File: config.mk
export PLATFORM = ihp-sg13g2
export DESIGN_NAME = serial_clock_gen_ctrl
export DESIGN_NICKNAME = d
export VERILOG_FILES = /design/src/rtl/serial_clock_pkg.sv /design/src/rtl/sck_half_period_counter.sv /design/src/rtl/serial_clock_gen_ctrl.sv
export SDC_FILE = /design/constraint.sdc
export NUM_CORES = 1
export LEC_CHECK = 0
export BUFFER_PORTS_ARGS = -buffer_cell sg13g2_buf_2
export CAP_MARGIN = 20
export CORE_UTILIZATION = 55
export CTS_CLUSTER_SIZE = 5
export DETAILED_ROUTE_END_ITERATION = 7
export PLACE_DENSITY = 0.77
export SYNTH_ARGS = -nofsm -noshare
export SYNTH_HDL_FRONTEND = slang
export SYNTH_HIERARCHICAL = 1
export SYNTH_SLANG_ARGS = --single-unit
File: constraint.sdc
create_clock -name clk -period 3 [get_ports clk]
set_input_delay 0.3 -clock clk [delete_from_list [all_inputs] [get_ports clk]]
set_output_delay 0.3 -clock clk [all_outputs]
set_load 0.1 [all_outputs]
File: src/rtl/serial_clock_pkg.sv
// Shared types for the serial clock generator: controller state and latched configuration.
package serial_clock_pkg;

    // Divider field width held in the configuration struct; raise it for wider dividers.
    localparam int unsigned SckDivWidth = 8;

    typedef enum logic {
        StIdle = 1'b0,
        StRun  = 1'b1
    } sck_state_t;

    typedef struct packed {
        logic [SckDivWidth-1:0] divider;
        logic                   cpol;
        logic                   cpha;
    } sck_cfg_t;

endpackage

File: src/rtl/sck_half_period_counter.sv
// Half-period counter: counts 0..target and flags the cycle where the count reaches target.
module sck_half_period_counter #(
    parameter int unsigned DIV_WIDTH = 8
) (
    input  logic                 clk,
    input  logic                 rst,
    input  logic                 clear,
    input  logic [DIV_WIDTH-1:0] target,
    output logic                 tick
);

    logic [DIV_WIDTH-1:0] count_q;

    assign tick = ~clear && (count_q == target);

    always_ff @(posedge clk or posedge rst) begin
        if (rst) begin
            count_q <= '0;
        end else if (clear || tick) begin
            count_q <= '0;
        end else begin
            count_q <= count_q + 1'b1;
        end
    end

endmodule

File: src/rtl/serial_clock_gen_ctrl.sv
// Serial clock generator: programmable-rate SCK bursts with CPOL/CPHA and clk-domain strobes.
module serial_clock_gen_ctrl
    import serial_clock_pkg::*;
#(
    parameter int unsigned DIV_WIDTH = SckDivWidth,
    parameter int unsigned CNT_WIDTH = 16
) (
    input  logic                 clk,
    input  logic                 rst,
    input  logic                 cfg_valid,
    input  logic [DIV_WIDTH-1:0] cfg_divider,
    input  logic                 cfg_cpol,
    input  logic                 cfg_cpha,
    input  logic                 start,
    input  logic [CNT_WIDTH-1:0] num_bits,
    input  logic                 abort,
    output logic                 sck,
    output logic                 rising_edge,
    output logic                 falling_edge,
    output logic                 sample,
    output logic                 shift,
    output logic                 busy,
    output logic                 done
);

    sck_state_t           state_q;
    sck_cfg_t             cfg_q;
    logic [CNT_WIDTH-1:0] num_bits_q;
    logic [CNT_WIDTH:0]   edge_cnt_q;
    logic [CNT_WIDTH:0]   total_edges;
    logic [DIV_WIDTH-1:0] div_target;
    logic                 tick;
    logic                 cnt_clear;
    logic                 all_edges_done;
    logic                 leading;
    logic                 final_edge;

    assign total_edges    = {num_bits_q, 1'b0};
    assign all_edges_done = (edge_cnt_q == total_edges);
    // edge_cnt_q counts edges already issued, so the edge about to be issued is edge_cnt_q+1.
    assign leading        = ~edge_cnt_q[0];
    assign final_edge     = ((edge_cnt_q + 1'b1) == total_edges);
    assign cnt_clear      = (state_q != StRun) || abort || all_edges_done;
    assign div_target     = DIV_WIDTH'(cfg_q.divider);

    sck_half_period_counter #(
        .DIV_WIDTH(DIV_WIDTH)
    ) u_half_period (
        .clk   (clk),
        .rst   (rst),
        .clear (cnt_clear),
        .target(div_target),
        .tick  (tick)
    );

    always_ff @(posedge clk or posedge rst) begin
        if (rst) begin
            state_q      <= StIdle;
            cfg_q        <= '0;
            num_bits_q   <= '0;
            edge_cnt_q   <= '0;
            sck          <= 1'b0;
            rising_edge  <= 1'b0;
            falling_edge <= 1'b0;
            sample       <= 1'b0;
            shift        <= 1'b0;
            busy         <= 1'b0;
            done         <= 1'b0;
        end else begin
            rising_edge  <= 1'b0;
            falling_edge <= 1'b0;
            sample       <= 1'b0;
            shift        <= 1'b0;
            done         <= 1'b0;
            case (state_q)
                StIdle: begin
                    sck <= cfg_q.cpol;
                    if (cfg_valid) begin
                        cfg_q <= '{divider: SckDivWidth'(cfg_divider),
                                   cpol: cfg_cpol, cpha: cfg_cpha};
                    end else if (start) begin
                        if (num_bits == '0) begin
                            done <= 1'b1;
                        end else begin
                            num_bits_q <= num_bits;
                            edge_cnt_q <= '0;
                            busy       <= 1'b1;
                            state_q    <= StRun;
                        end
                    end
                end
                StRun: begin
                    if (abort) begin
                        state_q    <= StIdle;
                        busy       <= 1'b0;
                        sck        <= cfg_q.cpol;
                        edge_cnt_q <= '0;
                    end else if (all_edges_done) begin
                        state_q    <= StIdle;
                        busy       <= 1'b0;
                        done       <= 1'b1;
                        edge_cnt_q <= '0;
                    end else if (tick) begin
                        sck          <= ~sck;
                        edge_cnt_q   <= edge_cnt_q + 1'b1;
                        rising_edge  <= ~sck;
                        falling_edge <= sck;
                        if (cfg_q.cpha) begin
                            shift  <= leading;
                            sample <= ~leading;
                        end else begin
                            sample <= leading;
                            shift  <= ~leading & ~final_edge;
                        end
                    end
                end
                default: state_q <= StIdle;
            endcase
        end
    end

endmodule

==> impl_metrics.toml, run 1 <==
[logic_synthesis]
synth_top_area_share_pct = 46.85
yosysUniqueCellTypes = 33
ys_ff_latch = 59
synthTopCellsByArea = "dfrbpq_1 (47%), mux2_1 (7.1%), xor2_1 (4.5%)"
avgSynthCellArea_um2 = 17.38
ys_warn_count = 4
synth_cells = 355
syn-num-nets = 386
ys_seq_area_share_pct = 46.85
synth_top_area_cell = "dfrbpq_1"
synth_area_um2 = 6169

[grt]
grt_util_all_layers_pct = 8.377
gr-total-overflow = 0
grt_antenna_before_repair = 0
grt_pass1_wl_um = 18330
grt_max_degree = 17
grt_pass1_vias = 2775

[clock_network]
numCtsBuffers = 17
cts_hold_buffers = 0
clk_pin_slew_ps = 30
clock-sinks = 59
cts_tree = "built"
htree_num_levels = 4
clk_path_buf_depth = 2
clk_latency_ps = 330
clockRootBuffer = "buf_4"

[timing]
layout_min_cycle_time_ps = 2627
finClkSkew_ps = 7.226
hold_viol = 0
worst-slew-pin-transition_ps = 464.8
finalSetupViolations = 0
rsz0062_at_grt = "false"
finalMaxSlewViolations = 0
finalWorstSetupSlack_ps = 372.7
finalSetupTns_ps = 0
fmax_ghz = 0.3806
max_slew_margin_pct = 81.46
timing.final.crit_share_pct = 87.58
drv_fanout = 1

[route]
routedWlPerCell_um = 27.03
route.detailed.drc = 0
antenna_left = 0
first_pass_iters = 4
viasPerCell = 6.537
totalWireLength_um = 11380
drt_iter0_markers = 226
num_vias = 2752

[critical_path]
crit_top_cell = "a21oi_1"
crit_chain = "xor2_1, nor4_2, and3_1, a21oi_1, inv_1, nor3_2, inv_1, nand2_1, a21oi_1, a221oi_1, buf_2, buf_1, nand3_1, a21oi_1"
crit_path_max_incr_delay_ps = 310
worstPathArrival_ps = 2830
crit_path_end_kind = "flop"
startpoint_type = "flop"
cp.required_ps = 3200
crit_fanout = 8
critical_path_class = "flop to flop"
cp_slowest_cell = "a221oi_1"
path_buf_inv = 4
crit_family = "buffers and inverters"

[placed_design]
placed_cells = 399
dpl.hpwl_um = 8871
post-place-ws_ps = 264.5
port_buffers = 37
gp_congestion = 0.4928

[floorplanning]
coreArea_um2 = 10780
tap_cells = 0
rows = 27
start_util_pct = 57.24
die_h_um = 140.9
fp.dieW_um = 140.9
io_pins = 38
die_area_um2 = 19850

[power_and_ir_drop]
p_leak_uw = 0.2803
vdd_drop_max_v = 0.002245
finalPower_uw = 2062
power.density_nw_per_um2 = 300.3

[run_status]
violations = "max-fanout violations"
status = "finished, violations left"

[finish]
num_antenna_cells = 0
final_cell_mix = "dfrbpq_1 (59), buf_2 (38), inv_1 (31), nand3_1 (25), mux2_1 (24)"
nets = 449
areaGrowthSynthToFinish_pct = 11.29
layout_commonest_cell = "dfrbpq_1"
drive_gt1_share_pct = 15.20
layout.cells.non_filler = 421

[run]
max_cap_viol_count = 0

[worst_hold_path]
min_path_type = "primary input to flop"
-- stage by stage --
step | hold WS, ps | util (%) | cell area (um^2)
final | 141.4 | 63.70 | 6866
after global routing | 120.4 | 63.70 | 6866
after CTS | 133.7 | 63.64 | 6858
after detailed placement | 293.2 | 59.75 | 6439
after global placement | 275.7 | 59.75 | 6439
after floorplan | 262.1 | - | 6169
-- final timing paths --
kind	slack, ps	start	depth (start not counted)	end
worst max-delay path	370	edge_cnt_q[4]	14	edge_cnt_q[3]
worst min-delay path	140	num_bits[4]	3	num_bits_q[4]
worst max register to register	370	edge_cnt_q[4]	14	edge_cnt_q[3]
worst min register to register	300	cfg_q[1]	2	sck
max in group asynchronous	1990	rst	5	num_bits_q[15]
min in group asynchronous	250	rst	2	falling_edge
-- worst reg2reg max path: cells and delay by family, from the launching register on --
family,cells,stage delay [ps]
xor+xnor,1,240
compound gates,4,650
flops,1,230
simple gates,5,650
buf+inv,4,740
-- what timing repair did --
item,in CTS,in global routing
hold endpoints to repair,0,0
setup buffers,0,0
setup endpoints to repair,0,1
gates resized for setup,0,1
-- per-layer routing --
metal   global-route usage [%]  part of all wire [%]  wire length [um]  up-vias
Metal3                   12.39                    41              4718       91
Metal2                   22.29                    53              6031     1241
Metal4                       0                   5.5               629        0
Metal1                       -                     -                 -     1420
Metal5                       0                     0                 0        -
-- state kept, by name (all words and copies together), names as in the netlist --
register and flops:
cfg_q 2, edge_cnt_q 17, u_half_period/count_q 8, done 1, rising_edge 1, shift 1
falling_edge 1, sck 1, busy 1, num_bits_q 16, div_target 8, state_q 1
sample 1
-- synthesized netlist by cell type, drive strengths merged --
cell type  instances
nand2b             6
inv               26
mux2              24
and3               7
nand3b             1
and4               7
xnor2             17
a22oi              5
dfrbpq            59
a221oi             2
nor4              15
nor2b              8
or3                1
nand4              8
nor3               9
nand2             13
o21ai             18
xor2              19
or2                2
nand3             25
a21o              15
buf               15
and2               8
nor2              23
a21oi             22
-- cell type report --
| class | instances | area (um^2) |
|---|---|---|
| multi-input cells | 255 | 2918 |
| fillers | 549 | 3912 |
| clock inverters | 5 | 27.22 |
| clock buffers | 17 | 391.9 |
| inverters | 26 | 141.5 |
| flip-flops and latches | 59 | 2890 |
| repair buffers | 59 | 497.1 |
-- power breakdown --
group | switching, uW | internal, uW
Combinational | 120 | 107
Sequential | 45.3 | 1150
Clock | 229 | 406
Total | 394 | 1670
-- cell families after synthesis --
group	synth area share, %
DFF	46.85
AOI/OAI and AO/OA	10.41
muxes	7.059
xor gates and xnor gates	8.471
buffers and inverters	5.971
and+or+nand+nor	21.24
No activity file was read; power rests on OpenSTA's default activity.
==> run 2, diff against run 1 <==
PLACE_DENSITY = 0.85   (was 0.77)
REMOVE_ABC_BUFFERS = 1   (was not set)
==> run 2 against run 1 <==
The run still ends with max-fanout violations unresolved; critical path depth did not move; clock skew fell by 2.5 ps; die area did not move; hold slack barely moved; first-iteration DRC count fell by 5.8%; via count rose by 1.7%; cell area fell by 0.13%; clock power fell by 1%; critical path type unchanged; critical endpoint is now edge_cnt_q[13]; largest cell class unchanged; highest routed layer is now Metal5.
==> impl_metrics.toml, run 2 (same netlist as run 1, synthesis figures left out) <==
[clock_network]
clock-sinks = 59
clockRootBuffer = "buf_4"
clk_latency_ps = 330
cts_tree = "built"
htree_num_levels = 4
cts_resized = 0
cts_hold_buffers = 0
numCtsBuffers = 17
postCtsSetupBuffers = 0
clk_pin_slew_ps = 30
clk_path_buf_depth = 2

[finish]
final_cell_mix = "dfrbpq_1 (59), buf_2 (37), inv_1 (31), nand3_1 (25), mux2_1 (24)"
final_area_um2 = 6857
layout_commonest_cell = "dfrbpq_1"
drive_gt1_share_pct = 14.73
largest_register = "edge_cnt_q"
areaGrowthSynthToFinish_pct = 11.15
reg.largest.list = "edge_cnt_q x17, num_bits_q x16"
nFillCells = 533
nets = 449
largest_register_ffs = 17
num_antenna_cells = 0

[grt]
grt_util_all_layers_pct = 7.857
grt_antenna_before_repair = 0
grt_pass1_wl_um = 17470
grt_max_degree = 17
gr-total-overflow = 0
grt_pass1_vias = 2815

[run_status]
status = "finished, violations left"
violations = "max-fanout violations"

[placed_design]
dpl.hpwl_um = 8373
post-place-ws_ps = 410.2
placed_cell_area_um2 = 6437
gp_congestion = 0.4847
port_buffers = 37

[power_and_ir_drop]
p_int_uw = 1667
p_sw_uw = 386.1
clkPwrFrac_pct = 30.5
swShare_pct = 18.80
vdd_drop_max_v = 0.003451
finalPower_uw = 2054
p_leak_uw = 0.2841
power.density_nw_per_um2 = 299.5
pwr-share-seq_pct = 58.4
pwr-share-comb_pct = 11.1

[critical_path]
crit_path_end_kind = "flop"
startpoint = "edge_cnt_q[4]"
startpoint_type = "flop"
cp.required_ps = 3200
crit_fanout = 8
worstPathArrival_ps = 2910
rr_startpoint = "edge_cnt_q[4]"
critical_path_class = "flop to flop"

[floorplanning]
tap_cells = 0
coreArea_um2 = 10780
start_util_pct = 57.24
io_pins = 38
fp.dieW_um = 140.9
rows = 27
die_area_um2 = 19850
die_h_um = 140.9

[route]
totalWireLength_um = 10930
route.detailed.drc = 0
first_pass_iters = 4
antenna_left = 0
viasPerCell = 6.646
num_vias = 2798
drt_iter0_markers = 213
routedWlPerCell_um = 25.96

[timing]
max_slew_margin_pct = 80.28
finalSetupTns_ps = 0
drv_fanout = 1
worst-slew-pin-transition_ps = 494.6
finClkSkew_ps = 4.774
hold_viol = 0
finalMaxSlewViolations = 0
timing.final.crit_share_pct = 90.14
finalWorstSetupSlack_ps = 295.7
layout_min_cycle_time_ps = 2704
rsz0062_at_grt = "false"
finalSetupViolations = 0
fmax_ghz = 0.3698

[run]
max_cap_viol_count = 0

[worst_hold_path]
min_path_type = "primary input to flop"
worstHoldStart = "num_bits[12]"
run 2: critical path, cell delays in order, from the launching register on:
cell and delay [ps]:
dfrbpq_1 230, xor2_1 240, nor4_2 100, and3_1 120
a21oi_1 190, inv_1 150, nor3_1 350, inv_1 220
nand2_1 60, a21oi_1 40, a221oi_1 330, buf_1 190
buf_1 160, a21o_1 140, a21oi_1 60
run 2: cell type report:
class,instances,area (um^2),area share [%]
Clock buffer,17,391.9,5.716
Clock inverter,5,27.22,0.3969
Inverter,26,141.5,2.064
Multi-Input combinational cell,255,2910,42.45
Sequential cell,59,2890,42.15
Timing Repair Buffer,59,495.3,7.224
run 2: metrics by stage:
step	utilization, %	cells	hold WS [ps]
after floorplan	-	340	262.1
after global placement	59.73	399	279.4
after detailed placement	59.73	399	283.4
after CTS	63.62	421	125.2
after global routing	63.62	421	113.2
final	63.62	421	141.6
run 2: path summary, 6_finish.rpt:
kind	to	slack, ps	depth (start not counted)
hold reg to reg	sck	290	2
hold / removal	num_bits_q[12]	140	3
setup reg to reg	edge_cnt_q[13]	300	14
max in group asynchronous	num_bits_q[0]	1930	5
min in group asynchronous	div_target[3]	250	2
setup / recovery	edge_cnt_q[13]	300	14
run 2: routing by layer:
layer / wire, um / GRT usage, %
Metal2: 5685 / 19.93
Metal3: 4578 / 12.17
Metal5: 14 / 0
Metal4: 649 / 0.2576
run 2: power by group through the flow:
stage | Clock, uW | Combinational (uW) | Sequential [uW]
global route | 680 | 248 | 1210
finish | 627 | 228 | 1200
floorplan | 0 | 151 | 1210
detailed placement | 0 | 224 | 1210
global placement | 0 | 217 | 1210
CTS | 641 | 226 | 1200
